`src/rtl/irq_sched.sv`:
```
// Interrupt request scheduler: synchronizes and edge-detects NSRC sources, holds them
// pending under a software mask, and hands the highest-priority one to the core via IRQ.
module irq_sched #(
    parameter int unsigned NSRC = 4
) (
    input  logic            clk,
    input  logic            reset,
    input  logic [NSRC-1:0] irq_src,
    input  logic            kernel,
    input  logic            mask_wr,
    input  logic [NSRC-1:0] mask_din,
    input  logic            irq_ack,
    input  logic            irq_done,
    output logic            IRQ,
    output logic [2:0]      irq_id,
    output logic [NSRC-1:0] mask_q,
    output logic [NSRC-1:0] pending_q
);

    typedef enum logic [1:0] {
        IDLE    = 2'b00,
        REQ     = 2'b01,
        SERVICE = 2'b10
    } state_e;

    state_e          state_q, state_d;
    logic [NSRC-1:0] s1_q, s2_q, s3_q, s3_d;
    logic [NSRC-1:0] rise, clr, cand;
    logic [NSRC-1:0] pending_d, mask_d;
    logic [1:0]      warm_q, warm_d;
    logic [2:0]      id_q, id_d, sel_id;
    logic            sel_vld;

    // Until the pipeline has been loaded twice after reset, s3 follows s1 alongside s2,
    // so lines already high at reset release never look like a rising edge.
    always_comb begin
        warm_d = (warm_q == 2'd2) ? warm_q : warm_q + 2'd1;
        s3_d   = warm_q[1] ? s2_q : s1_q;
        rise   = s2_q & ~s3_q;
    end

    always_comb begin
        clr = '0;
        if (state_q == REQ && irq_ack) begin
            for (int unsigned i = 0; i < NSRC; i++) begin
                clr[i] = (id_q == 3'(i));
            end
        end
        pending_d = (pending_q & ~clr) | rise;
        mask_d    = mask_wr ? mask_din : mask_q;
    end

    always_comb begin
        cand    = pending_q & mask_q;
        sel_vld = 1'b0;
        sel_id  = '0;
        for (int unsigned i = 0; i < NSRC; i++) begin
            if (cand[i] && !sel_vld) begin
                sel_vld = 1'b1;
                sel_id  = 3'(i);
            end
        end
    end

    always_comb begin
        state_d = state_q;
        id_d    = id_q;
        case (state_q)
            IDLE: begin
                if (sel_vld && !kernel) begin
                    state_d = REQ;
                    id_d    = sel_id;
                end
            end
            REQ: begin
                if (irq_ack) begin
                    state_d = SERVICE;
                end
            end
            SERVICE: begin
                if (irq_done) begin
                    state_d = IDLE;
                end
            end
            default: state_d = IDLE;
        endcase
    end

    always_ff @(posedge clk or negedge reset) begin
        if (!reset) begin
            state_q   <= IDLE;
            s1_q      <= '0;
            s2_q      <= '0;
            s3_q      <= '0;
            warm_q    <= '0;
            pending_q <= '0;
            mask_q    <= '0;
            id_q      <= '0;
        end else begin
            state_q   <= state_d;
            s1_q      <= irq_src;
            s2_q      <= s1_q;
            s3_q      <= s3_d;
            warm_q    <= warm_d;
            pending_q <= pending_d;
            mask_q    <= mask_d;
            id_q      <= id_d;
        end
    end

    assign IRQ    = (state_q == REQ);
    assign irq_id = id_q;

endmodule

```
`config.mk`:
```
export PLATFORM = ihp-sg13g2
export DESIGN_NAME = irq_sched
export DESIGN_NICKNAME = d
export VERILOG_FILES = /design/src/rtl/irq_sched.sv
export SDC_FILE = /design/constraint.sdc
export NUM_CORES = 1
export LEC_CHECK = 0
export ABC_AREA = 0
export BUFFER_PORTS_ARGS = -buffer_cell sg13g2_buf_2
export CORE_AREA = 20 20 83 86
export CTS_CLUSTER_DIAMETER = 60
export DETAILED_ROUTE_END_ITERATION = 16
export DIE_AREA = 0 0 103 106
export MAX_ROUTING_LAYER = Metal4
export PLACE_DENSITY = 0.72
export SYNTH_ARGS = -nofsm -noshare
export SYNTH_HDL_FRONTEND = slang
export SYNTH_SLANG_ARGS = --single-unit
export TNS_END_PERCENT = 5
```
`constraint.sdc`:
```
create_clock -name clk -period 1.2 [get_ports clk]
set_input_delay 0.18 -clock clk [delete_from_list [all_inputs] [get_ports clk]]
set_output_delay 0.18 -clock clk [all_outputs]
set_load 0.02 [all_outputs]
```
---- Word-level counts from Yosys, hierarchy flattened ----
Cells that the tools add are included.
word-level totals
  bits in registers ....................... 27
operators by class
  add/subtract/negate cells ............... 1
  equality and inequality tests ........... 9
  multiplexer cells ....................... 13
  bitwise gates (word level) .............. 6
  reductions and logical operators ........ 13
operators with widths
  kind                 number
  $and 4x4->4          3
  $mux 4               2
  $not 4->4            2
  $eq 3x2->1 const B   2
  $mux 2               3
  $mux 3               2
  $ne 2x2->1 const B   3
  $pmux 2 s3           1
  $logic_and 1x1->1    5
  $mux 1               5
  $eq 2x2->1 const B   2
  $logic_not 1->1      4
  $or 4x4->4           1
  $eq 3x1->1 const B   1
  $logic_not 3->1      1
  $reduce_and 3->1     1
  $add 2x1->2 const B  1
  $eq 2x1->1 const B   1
  $logic_not 2->1      1
  $reduce_and 2->1     1

---- Longest topological paths before layout ----
Gate-level depths: netlist (run 1).
  depth after elaboration ................. 14
  depth in mapped cells ................... 3

---- Worst setup path before layout (run 1) ----
Ideal clock, no wire load.
  path kind ............................... reg2reg
  start point ............................. register state_q[0]
  end point ............................... register state_q[0]
  data arrival time ....................... 0.607 ns
  data required time ...................... 1.083 ns
  setup slack ............................. 0.475 ns
  cell stages (with the launch flop) ...... 4
  path buffers ............................ 0
  period minus slack after synthesis ...... 0.725 ns
  cells stage by stage .................... dfrbpq_1 -> nor2b_1 -> nor2b_1 -> a21o_1
between the ends
  word-level cells in the longest chain between the ends .. 3
  elaborated cells on any way between the ends .. 8
  those cells by class .................... eq/ne (5); mux (1); reduce/logical (2)
RTL lines
  what                        line  text
  start, declared             26    state_e state_q, state_d;
  start signal, assigned      100   state_q <= state_d;
  $eq 2x1->1 *                n/a
  net IRQ                     14    output logic IRQ,
  $ne 2x2->1 (no line)        n/a
  $reduce_and 3->1 (no line)  n/a
Mark *: on every way through the listed nets, which the timed path passes. The rest lies on a longest branch.
A chain may end at the register's enable or synchronous reset.

---- Worst setup path in the final report (run 1) ----
  start point ............................. register state_q[0]
  end point ............................... output port IRQ
between the ends
  word-level cells in the longest chain between the ends .. 1
RTL lines
  what           line  text
  $eq 2x1->1     111   assign IRQ = (state_q == REQ);
  end, declared  14
Every way passes these cells.

==> summary.md, run 1 <==
| Metric | Value |
|---|---|
| Worst EP required | `between 1 and 1.5 ns` |
| Cell area after layout | `0.002087 sq mm` |
| Skew-Pair Late Insertion Delay | `around 0.2 ns` |
| Die H | `106 um` |
| Crit path from | `state_q[0]$_DFFE_PN0P_` |
| Status | `finished, final reports clean` |
| Drt pass-1 iters | `4` |
| Library cells used by synthesis | `16` |
| Placed cell areas | `~0.002 sq mm` |
| Post-DRT Antenna Nets | `0` |
| Drt total wl | `2.854 mm` |
| Clock skew | `0.005450 ns` |
| Multi-input logic area | `464.5 sq um` |
| R2r endpoint | `pending_q[1]$_DFF_PN0_` |
| Row cnt | `16` |
| R2r setup slk | `roughly 0.41 ns` |
| Pins over their fanout limit | `0` |
| Hold Path Stages | `1` |
| Period utilization | `0.7494` |
| Final setup vio count | `0` |
| Pin count of the biggest net entering global routing | `9` |
| Crit-path cells | `nor2b_1, buf_2` |
| Setup Fix Bufs, Post-CTS | `0` |
| Fraction of layout cells with a size suffix above 1 | `0.2727` |
| Die width | `slightly above 100 um` |
| Worst-Margin Slew | `0.2077 ns` |
| Max H-tree Level | `2` |
| Clk sink count | `26` |
| Yosys Warn Count | `1` |
| Flip-flop and latch area | `0.001274 sq mm` |
| Critical Path Max Stage Delay | `between 0.2 and 0.25 ns` |
| Total track usage | `0.05577` |
| Slew margin rel. | `0.9172` |
| CTS Hold Bufs | `0` |
| Final design utilization | `0.5529` |
| FF+latch count, synth | `26` |
| Unrepaired setup endpoints after global routing | `false` |
| DR vias | `around 600` |
| Mapped Cells | `76` |
| Initial antenna violation count | `0` |
| Crit-path slowest cell | `dfrbpq_1` |
| Ports | `26` |
| Critical path arrival | `slightly above 0.7 ns` |
| Power density over the cells | `933.5 mW/mm^2` |
| Total die area | `0.01092 sq mm` |
| Core ar. | `0.003774 sq mm` |
| Starting DRT DRC Count | `17` |
| WL/cell | `~26 um` |
| CTS root buf | `buf_2` |
| Port Buffer Count | `24` |
| Syn_area_per_cell | `approximately 24 sq um` |
| Hold Path Origin | `irq_src[3]` |
| # Taps | `0` |
| Post-DP HPWL | `around 2.2 mm` |
| Clock Path Buffers | `2` |
| Worst IR Drop VDD | `approximately 3700 uV` |
| FF-to-FF path depth | `3` |
| Clock transition at path regs | `0.07 ns` |
| Nets | `about 120` |
| Post-cts sizing count | `0` |
| DRC | `0` |
| Post-synthesis sequential area ratio | `0.7114` |
| CP Max Fanout | `4` |
| CTS tree | `built` |
| Fin. max-slew vios | `0` |
| Total grt overflow | `0` |
| TritonCTS Buffers | `5` |
| First-pass GRT wire length | `between 4 and 5 mm` |
| Fillers | `about 210` |
| Pleak | `between 100 and 150 nW` |
| Final Critical Period | `about 0.9 ns` |
| Initial Utilization | `0.4745` |
| Vias/cell | `5.482` |
| Worst Setup Start Kind | `flop` |
| Hold Path Sink | `s1_q[3]$_DFF_PN0_` |
| Max Clock Freq | `about 1100 MHz` |
| Reg2Reg Launch Point | `state_q[0]$_DFFE_PN0P_` |
| Layout area overhead | `16.51%` |
| Setup CP Type | `reg -> out` |
| Antenna fix cells | `0` |
| Max cap viols | `0` |
| CP Capture Type | `output port` |
| Final hold violation count | `0` |
| GPL Wtd Cong | `roughly 0.63` |
| Syn Nets | `90` |
| HP Class | `in -> reg` |
| Mapped Area | `approximately 0.0018 sq mm` |
| Vias in the first global route | `664` |
| Setup TNS | `0 ns` |
| WHS | `approximately 0.056 ns` |
worst max-delay path, delay by kind of cell (launching register included):
family	cells	cell delay, ns
buffers and inverters	1	0.13
and+or+nand+nor	1	0.15
DFF	1	0.24
cell families (layout without fill, tap and decap cells):
group | after synthesis | after routing | share of synthesized area
flops | 26 | 26 | 0.7114
compound gates | 16 | 16 | 0.09103
simple gates | 16 | 16 | 0.07904
mux | 8 | 8 | 0.08107
buf+inv | 8 | 42 | 0.02533
other cells | 1 | 1 | 0.004053
xor+xnor | 1 | 1 | 0.008107
through the flow:
stage	cells	total power (W)	worst slack (ns)
finish	110	0.001948	0.3007
global placement	103	0.001708	0.4701
floorplan	76	0.001567	0.4754
detailed placement	103	0.001717	0.4261
CTS	110	0.001964	0.2953
global route	110	0.002033	0.2476
synth_stat cells:
cell / instances / area share
a22oi_1: 8 / 0.048
buf_1: 1 / 0.0041
a21o_1: 1 / 0.0071
nand2_1: 7 / 0.028
and2_1: 2 / 0.010
tielo: 1 / 0.0041
o21ai_1: 7 / 0.035
xor2_1: 1 / 0.0081
nor3_2: 1 / 0.0091
nor2_1: 1 / 0.0041
dfrbpq_1: 26 / 0.71
nand3b_1: 1 / 0.0071
mux2_1: 8 / 0.081
nor2b_1: 2 / 0.010
inv_1: 7 / 0.021
nand2b_1: 2 / 0.010
worst max-delay path by stage:
stage	endpoint
2_1_floorplan	state_q[0]$_DFFE_PN0P_
3_3_place_gp	pending_q[0]$_DFF_PN0_
3_5_place_dp	pending_q[1]$_DFF_PN0_
4_1_cts	IRQ
5_1_grt	IRQ
6_report	IRQ
metal layers:
layer	vias to the layer above	global-route usage	wire length [um]
Metal5	-	-	0
Metal4	0	0	22
Metal3	2	0.06221	1235
Metal2	254	0.1025	1596
Metal1	347	-	-
registers in the layout, indices dropped and copies added (netlist names):
register and flops:
mask_q 4, pending_q 4, s1_q 4, s2_q 4
s3_q 4, irq_id 2, state_q 2, warm_q 2
cell type report:
class	count	area share
multi-input cells	41	0.2226
flip-flops and latches	26	0.6104
inverters	7	0.01826
clock buffers	5	0.02174
repair buffers	28	0.1183
tie cells	1	0.003478
clock inverters	2	0.005217
cells in the final DEF (no fill, tap or decap), drive strengths merged:
cell	count
nor2b	2
buf	33
dfrbpq	26
a21o	1
and2	2
nand3b	1
nand2	7
xor2	1
nor2	1
a22oi	8
o21ai	7
nand2b	2
nor3	1
inv	9
tielo	1
mux2	8
where the power goes:
group	internal [W]	switching, W	total [W]
clock	0.0000887	0.000167	0.000255
combinational	0.000152	0.000178	0.000331
sequential	0.00128	0.0000796	0.00136
total	0.00152	0.000425	0.00195
Note: power is estimated with default switching activity, not from simulation.
==> run 2, diff against run 1 <==
Settings changed: ABC_AREA 0 to 1, CORE_AREA 20 20 83 86 to unset, CORE_MARGIN set to 20, CORE_UTILIZATION set to 46, DIE_AREA 0 0 103 106 to unset, PLACE_DENSITY 0.72 to 0.75.
Clock period 1.2 ns to 0.8 ns, I/O delays scaled along.
==> run 2 against run 1 <==
Net effect: clock-buffer cell count unchanged; synthesized cell count rose by 5.3%; global-route usage shrank 0.47 points; largest power group unchanged.
==> summary.md, run 2 <==
| Metric | Value |
|---|---|
| Status | `finished, final reports clean (unchanged)` |
| Cell area after layout | `0.002175 sq mm (was 0.002087 sq mm)` |
| Antenna fix cells | `0 (unchanged)` |
| Starting DRT DRC Count | `29 (was 17)` |
| # Taps | `0 (unchanged)` |
| Vias in the first global route | `644 (was 664)` |
| FF-to-FF path depth | `5 (was 3)` |
| Dominant synthesized flop cell | `dfrbpq_1 (unchanged)` |
| Port Buffer Count | `24 (unchanged)` |
| Total die area | `0.01052 sq mm (was 0.01092 sq mm)` |
| Clock Path Buffers | `2 (unchanged)` |
| Syn_area_per_cell | `22.50 sq um (was 23.56 sq um)` |
| Clock skew | `0.005004 ns (was 0.005450 ns)` |
| Max Clock Freq | `about 1300 MHz` |
| Routed wl Metal4 | `0 um (was 22 um)` |
| Logic gate share of total power | `0.183 (was 0.170)` |
| HP Class | `in -> reg (unchanged)` |
| Max cap viols | `0 (unchanged)` |
| Layout area overhead | `20.87% (was 16.51%)` |
| Initial Utilization | `0.5127 (was 0.4745)` |
| DRC | `0 (unchanged)` |
| Mapped Cells | `80 (was 76)` |
| Hold Path Stages | `2 (was 1)` |
| Final Critical Period | `0.7688 ns` |
| Worst-Margin Slew | `0.1568 ns (was 0.2077 ns)` |
| Drt total wl | `2.645 mm (was 2.854 mm)` |
| Vias/cell | `5.059 (was 5.482)` |
| Crit-path cells | `inv_4, nor2_2, buf_2 (was nor2b_1, buf_2)` |
| Pin count of the biggest net entering global routing | `9 (unchanged)` |
| Worst EP required | `0.68 ns (was 1.02 ns)` |
| Sequential power share | `0.694 (was 0.699)` |
| Setup TNS | `0 ns (unchanged)` |
| Final design utilization | `0.6196 (was 0.5529)` |
| Post-synth top area share | `0.7077 (was 0.7114)` |
| Fillers | `173 (was 209)` |
| Final setup vio count | `0 (unchanged)` |
| Clock transition at path regs | `0.07 ns (about the same)` |
| Total track usage | `0.05111 (was 0.05577)` |
| Pleak | `97.92 nW (was 115.6 nW)` |
| Total power | `0.002980 W (was 0.001948 W)` |
| Row cnt | `15 (was 16)` |
| Yosys Warn Count | `1 (unchanged)` |
| Fraction of layout cells with a size suffix above 1 | `0.2941 (was 0.2727)` |
| CP Max Fanout | `5 (was 4)` |
| CTS tree | `built (unchanged)` |
| Slew margin rel. | `0.9375 (was 0.9172)` |
| Mapped Area | `0.001800 sq mm (was 0.001791 sq mm)` |
| Skew-Pair Late Insertion Delay | `0.19 ns (was 0.20 ns)` |
| Metal3 Wirelength | `1.186 mm (was 1.235 mm)` |
| Crit-path slowest cell | `dfrbpq_2 (was dfrbpq_1)` |
| Pins over their fanout limit | `0 (unchanged)` |
| WHS | `0.05350 ns (was 0.05587 ns)` |
| Post-synthesis sequential area ratio | `0.7077 (was 0.7114)` |
| Most numerous cell in the Yosys netlist | `dfrbpq_1 (unchanged)` |
| First-pass GRT wire length | `4.096 mm (was 4.435 mm)` |
| Nets | `133 (was 124)` |
| Max H-tree Level | `2 (unchanged)` |
| GPL Wtd Cong | `0.6279 (was 0.6302)` |
| Most area-consuming cells after synthesis | `dfrbpq_1, mux2_1, nand2_1 (was dfrbpq_1, mux2_1, a22oi_1)` |
| Die H | `102.6 um (was 106 um)` |
| Most frequent cells in the layout | `buf_2, dfrbpq_1, nand2_1, mux2_1 (was buf_2, dfrbpq_1, inv_1, a22oi_1, mux2_1)` |
| FF+latch count, synth | `26 (unchanged)` |
| Die width | `102.6 um (was 103 um)` |
| Setup CP Type | `reg -> out (unchanged)` |
| Worst Setup Start Kind | `flop (unchanged)` |
| Power density over the cells | `1370 mW/mm^2 (was 933.5 mW/mm^2)` |
| Cell taking the most area after synthesis | `dfrbpq_1 (unchanged)` |
| WL Metal2 | `1.459 mm (was 1.596 mm)` |
| DR vias | `602 (was 603)` |
| Synth cell count leaders | `dfrbpq_1, nand2_1, mux2_1 (was dfrbpq_1, a22oi_1, mux2_1)` |
| Drt pass-1 iters | `3 (was 4)` |
| Initial antenna violation count | `0 (unchanged)` |
| Period utilization | `0.9611` |
| CTS root buf | `buf_2 (unchanged)` |
| Critical path arrival | `0.65 ns (was 0.72 ns)` |
| Power Internal | `0.002321 W (was 0.001523 W)` |
| Core ar. | `0.003511 sq mm (was 0.003774 sq mm)` |
| Clk sink count | `26 (unchanged)` |
| Placed cell areas | `0.002048 sq mm (was 0.002030 sq mm)` |
| Ports | `26 (unchanged)` |
| Syn Nets | `94 (was 90)` |
| Critical Path Max Stage Delay | `0.22 ns (was 0.24 ns)` |
| TritonCTS Buffers | `5 (unchanged)` |
| Unrepaired setup endpoints after global routing | `true (was false)` |
| Fin. max-slew vios | `0 (unchanged)` |
| Total grt overflow | `0 (unchanged)` |
| Post-DP HPWL | `2.239 mm (was 2.223 mm)` |
| Commonest non-fill, non-tap cell in the layout | `buf_2 (unchanged)` |
| Reg2Reg Launch Point | `mask_q[1]$_DFFE_PN0P_ (was state_q[0]$_DFFE_PN0P_)` |
| CP Capture Type | `output port (unchanged)` |
| Crit path from | `state_q[0]$_DFFE_PN0P_ (unchanged)` |
| Library cells used by synthesis | `17 (was 16)` |
| Worst IR Drop VDD | `10300 uV (was 3728 uV)` |
| Final hold violation count | `0 (unchanged)` |
| Switch Pwr | `0.0006590 W (was 0.0004247 W)` |
| Clock power share | `0.124 (was 0.131)` |
| WL/cell | `22.23 um (was 25.95 um)` |
| Post-DRT Antenna Nets | `0 (unchanged)` |
| Switching portion of total power | `0.2212 (was 0.2180)` |
| Hold Path Origin | `irq_done (was irq_src[3])` |
==> run 2: cell count changes after synthesis, moves of 2 or more <==
| cell | before | now |
|---|---|---|
| a22oi_1 | 8 | 1 |
| inv_1 | 7 | 4 |
| nand3_1 | 0 | 2 |
| nand2_1 | 7 | 18 |
| and2_1 | 2 | 0 |
| nand2b_1 | 2 | 5 |
==> run 2: path summary, 6_finish.rpt <==
check / slack (ns) / to
setup / recovery: 0.03 / IRQ
hold / removal: 0.05 / state_q[1]$_DFFE_PN0P_
setup reg to reg: 0.04 / irq_id[0]$_DFFE_PN0P_
hold reg to reg: 0.21 / s2_q[3]$_DFF_PN0_
max in group asynchronous: 0.44 / pending_q[3]$_DFF_PN0_
min in group asynchronous: 0.14 / s1_q[0]$_DFF_PN0_
==> run 2: kinds of logic (layout without fill, tap and decap cells) <==
kind of cell    after synthesis  after routing  synth area share
compound gates                8              8           0.04131
mux                           8              8           0.08065
xor+xnor                      1              1          0.008065
simple gates                 30             30            0.1361
buf+inv                       6             45           0.02218
other cells                   1              1          0.004032
flops                        26             26            0.7077
==> run 2: metrics by stage <==
stage               setup slack (ns)  std cells
floorplan                    0.05355         80
global placement             0.05730        108
detailed placement           0.04677        108
CTS                          0.01403        119
global route                -0.02897        119
finish                       0.03115        119
==> run 2: cell type report <==
| cell class | count | area, sq um | share of cell area |
|---|---|---|---|
| flip-flops and latches | 26 | 1276 | 0.5863 |
| tie cells | 1 | 7.258 | 0.003336 |
| inverters | 5 | 32.66 | 0.01501 |
| clock inverters | 2 | 10.89 | 0.005004 |
| repair buffers | 33 | 321.1 | 0.1476 |
| multi-input cells | 47 | 482.6 | 0.2219 |
| clock buffers | 5 | 45.36 | 0.02085 |
==> run 2: power by group through the flow <==
| stage | logic, W | clock network (W) | registers, W |
|---|---|---|---|
| 6_report | 0.000544 | 0.000369 | 0.00207 |
| 5_1_grt | 0.000595 | 0.000432 | 0.00208 |
| 4_1_cts | 0.000549 | 0.000387 | 0.00207 |
| 3_5_place_dp | 0.000534 | 0 | 0.00209 |
| 3_3_place_gp | 0.000519 | 0 | 0.00209 |
| 2_1_floorplan | 0.000239 | 0 | 0.00215 |
==> run 2: routing by layer <==
layer | part of all wire | GRT usage
Metal4 | 0 | 0
Metal3 | 0.45 | 0.06224
Metal2 | 0.55 | 0.08733
Metal5 | 0 | -
==> run 2: what timing repair did <==
item	CTS	global route
gates resized for setup	1	1
endpoints found under the setup margin	1	3
setup buffers	0	0
pin swaps	0	1
hold buffers	4	0
hold endpoints to repair	4	0
==> run 2: critical path, delay by kind of cell, from the launching register on <==
family | cells | cell delay, ns
DFF | 1 | 0.22
and+or+nand+nor | 1 | 0.08
buffers and inverters | 2 | 0.16
==> run 3, diff against run 2 <==
Settings changed: ABC_AREA 1 to 0.
==> run 3 against run 2 <==
Net effect: combinational power grew 6.4%; non-clock buffer count shrank 1; sequential power barely moved; clock skew fell by 0.0028 ns; sequential cell count unchanged; design area rose by 0.42%; critical path depth is 1 lower; routed wire length up 5.9%; hold slack improved by 0.0099 ns; first-iteration DRC count increased by 31%; largest cell class unchanged; largest power group unchanged; highest routed layer is now Metal4.
==> summary.md, run 3 (synthesized netlist as in run 1, its figures left out) <==
| Metric | Value |
|---|---|
| Drt total wl | `2.801 mm (was 2.645 mm)` |
| Most frequent cells in the layout | `buf_2, dfrbpq_1, inv_1, a22oi_1, mux2_1 (was buf_2, dfrbpq_1, nand2_1, mux2_1)` |
| Unrepaired setup endpoints after global routing | `false (was true)` |
| Skew-Pair Late Insertion Delay | `0.20 ns (was 0.19 ns)` |
| Die H | `102.4 um (was 102.6 um)` |
| Layout area overhead | `21.99% (was 20.87%)` |
| Status | `finished, final reports clean (unchanged)` |
| Vias in the first global route | `667 (was 644)` |
| R2r endpoint | `irq_id[1]$_DFFE_PN0P_ (was irq_id[0]$_DFFE_PN0P_)` |
| Worst IR Drop VDD | `9191 uV (was 10300 uV)` |
| Commonest non-fill, non-tap cell in the layout | `buf_2 (unchanged)` |
| Hold Path Origin | `irq_done (unchanged)` |
| Total die area | `0.01048 sq mm (was 0.01052 sq mm)` |
| Fraction of layout cells with a size suffix above 1 | `0.3158 (was 0.2941)` |
| Power density over the cells | `1372 mW/mm^2 (was 1370 mW/mm^2)` |
| Starting DRT DRC Count | `38 (was 29)` |
| Period utilization | `0.9378 (was 0.9611)` |
| Post-DP HPWL | `2.188 mm (was 2.239 mm)` |
| CTS tree | `built (unchanged)` |
| Nets | `128 (was 133)` |
| Critical path arrival | `0.63 ns (was 0.65 ns)` |
| WL/cell | `24.57 um (was 22.23 um)` |
| Vias/cell | `5.807 (was 5.059)` |
| Cell area after layout | `0.002185 sq mm (was 0.002175 sq mm)` |
| R2r setup slk | `0.06 ns (was 0.04 ns)` |
| Initial antenna violation count | `0 (unchanged)` |
| Total power | `0.002996 W (was 0.002980 W)` |
| CP Capture Type | `output port (unchanged)` |
| First-pass GRT wire length | `4.413 mm (was 4.096 mm)` |
| # Taps | `0 (unchanged)` |
| Pin count of the biggest net entering global routing | `9 (unchanged)` |
| Port Buffer Count | `24 (unchanged)` |
| Post-DRT Antenna Nets | `0 (unchanged)` |
| Worst EP required | `0.68 ns (about the same)` |
| Max H-tree Level | `2 (unchanged)` |
| Clk sink count | `26 (unchanged)` |
| Row cnt | `15 (unchanged)` |
| CTS root buf | `buf_2 (unchanged)` |
| Clock skew | `0.002155 ns (was 0.005004 ns)` |
| Final Critical Period | `0.7503 ns (was 0.7688 ns)` |
| Setup CP Type | `reg -> out (unchanged)` |
| Total track usage | `0.05426 (was 0.05111)` |
| TritonCTS Buffers | `5 (unchanged)` |
| Die width | `102.4 um (was 102.6 um)` |
| Initial Utilization | `0.5101 (was 0.5127)` |
| GPL Wtd Cong | `0.6504 (was 0.6279)` |
| Max Clock Freq | `1333 MHz (was 1301 MHz)` |
| Antenna fix cells | `0 (unchanged)` |
| Slew margin rel. | `0.9260 (was 0.9375)` |
| Final setup vio count | `0 (unchanged)` |
| Pleak | `95.77 nW (was 97.92 nW)` |
| Fin. max-slew vios | `0 (unchanged)` |
| Drt pass-1 iters | `4 (was 3)` |
| FF-to-FF path depth | `3 (was 5)` |
| Pins over their fanout limit | `0 (unchanged)` |
| Worst-Margin Slew | `0.1855 ns (was 0.1568 ns)` |
| Ports | `26 (unchanged)` |
| Total grt overflow | `0 (unchanged)` |
| Final WS setup | `0.04972 ns (was 0.03115 ns)` |
| Reg2Reg Launch Point | `state_q[1]$_DFFE_PN0P_ (was mask_q[1]$_DFFE_PN0P_)` |
| Setup TNS | `0 ns (unchanged)` |
| Placed cell areas | `0.002029 sq mm (was 0.002048 sq mm)` |
| Core ar. | `0.003511 sq mm (unchanged)` |
| DR vias | `662 (was 602)` |
| Final hold violation count | `0 (unchanged)` |
| Worst Setup Start Kind | `flop (unchanged)` |
| Post-placement worst setup slack | `0.05879 ns (was 0.04677 ns)` |
| Max cap viols | `0 (unchanged)` |
| Clock transition at path regs | `0.07 ns (about the same)` |
| HP Class | `in -> reg (unchanged)` |
| Final design utilization | `0.6222 (was 0.6196)` |
| CP Max Fanout | `4 (was 5)` |
| CP endpoint | `IRQ (unchanged)` |
| Crit path from | `state_q[0]$_DFFE_PN0P_ (unchanged)` |
| DRC | `0 (unchanged)` |
| Clock Path Buffers | `2 (unchanged)` |
[run 3: worst max-delay path: stages, from the launching register on]
cell,delay (ns)
dfrbpq_2,0.22
nor2b_2,0.13
buf_8,0.09
[run 3: worst min path at each step]
stage / cells after the start / to / slack, ns
floorplan: 0 / s1_q[0]$_DFF_PN0_ / 0.15
global placement: 0 / s2_q[0]$_DFF_PN0_ / 0.19
detailed placement: 0 / s2_q[0]$_DFF_PN0_ / 0.20
CTS: 2 / state_q[1]$_DFFE_PN0P_ / 0.06
global route: 2 / state_q[1]$_DFFE_PN0P_ / 0.05
finish: 2 / state_q[1]$_DFFE_PN0P_ / 0.06
[run 3: where the power goes]
part | internal [W] | switching (W)
Clock | 0.000133 | 0.000244
Combinational | 0.000293 | 0.000285
Sequential | 0.00193 | 0.000112
Total | 0.00235 | 0.000642
[run 3: cell type report]
cell class                      instances  area [sq um]
Tie cell                                1         7.258
Timing Repair Buffer                   32         339.3
Inverter                                7         38.10
Clock buffer                            5         45.36
Fill cell                             183          1326
Sequential cell                        26          1276
Clock inverter                          2         10.89
Multi-Input combinational cell         41         468.1
[run 3: what timing repair did]
item,CTS,global route
hold endpoints to repair,4,0
resized for setup,1,2
setup buffers,0,1
pin swaps,0,0
hold buffers,4,0
endpoints found under the setup margin,1,5
[run 3: through the flow]
step	hold slack, ns	std cells
floorplan	0.1522	76
global placement	0.1944	102
detailed placement	0.1986	102
CTS	0.05561	113
global route	0.04830	114
finish	0.06343	114
[run 3: metal layers]
layer / part of all wire / wire length [um] / track usage / up-vias
Metal5: 0 / 0 / - / -
Metal4: 0.015 / 42 / 0 / 0
Metal3: 0.49 / 1373 / 0.06498 / 12
Metal2: 0.49 / 1384 / 0.09419 / 296
Metal1: - / - / - / 354
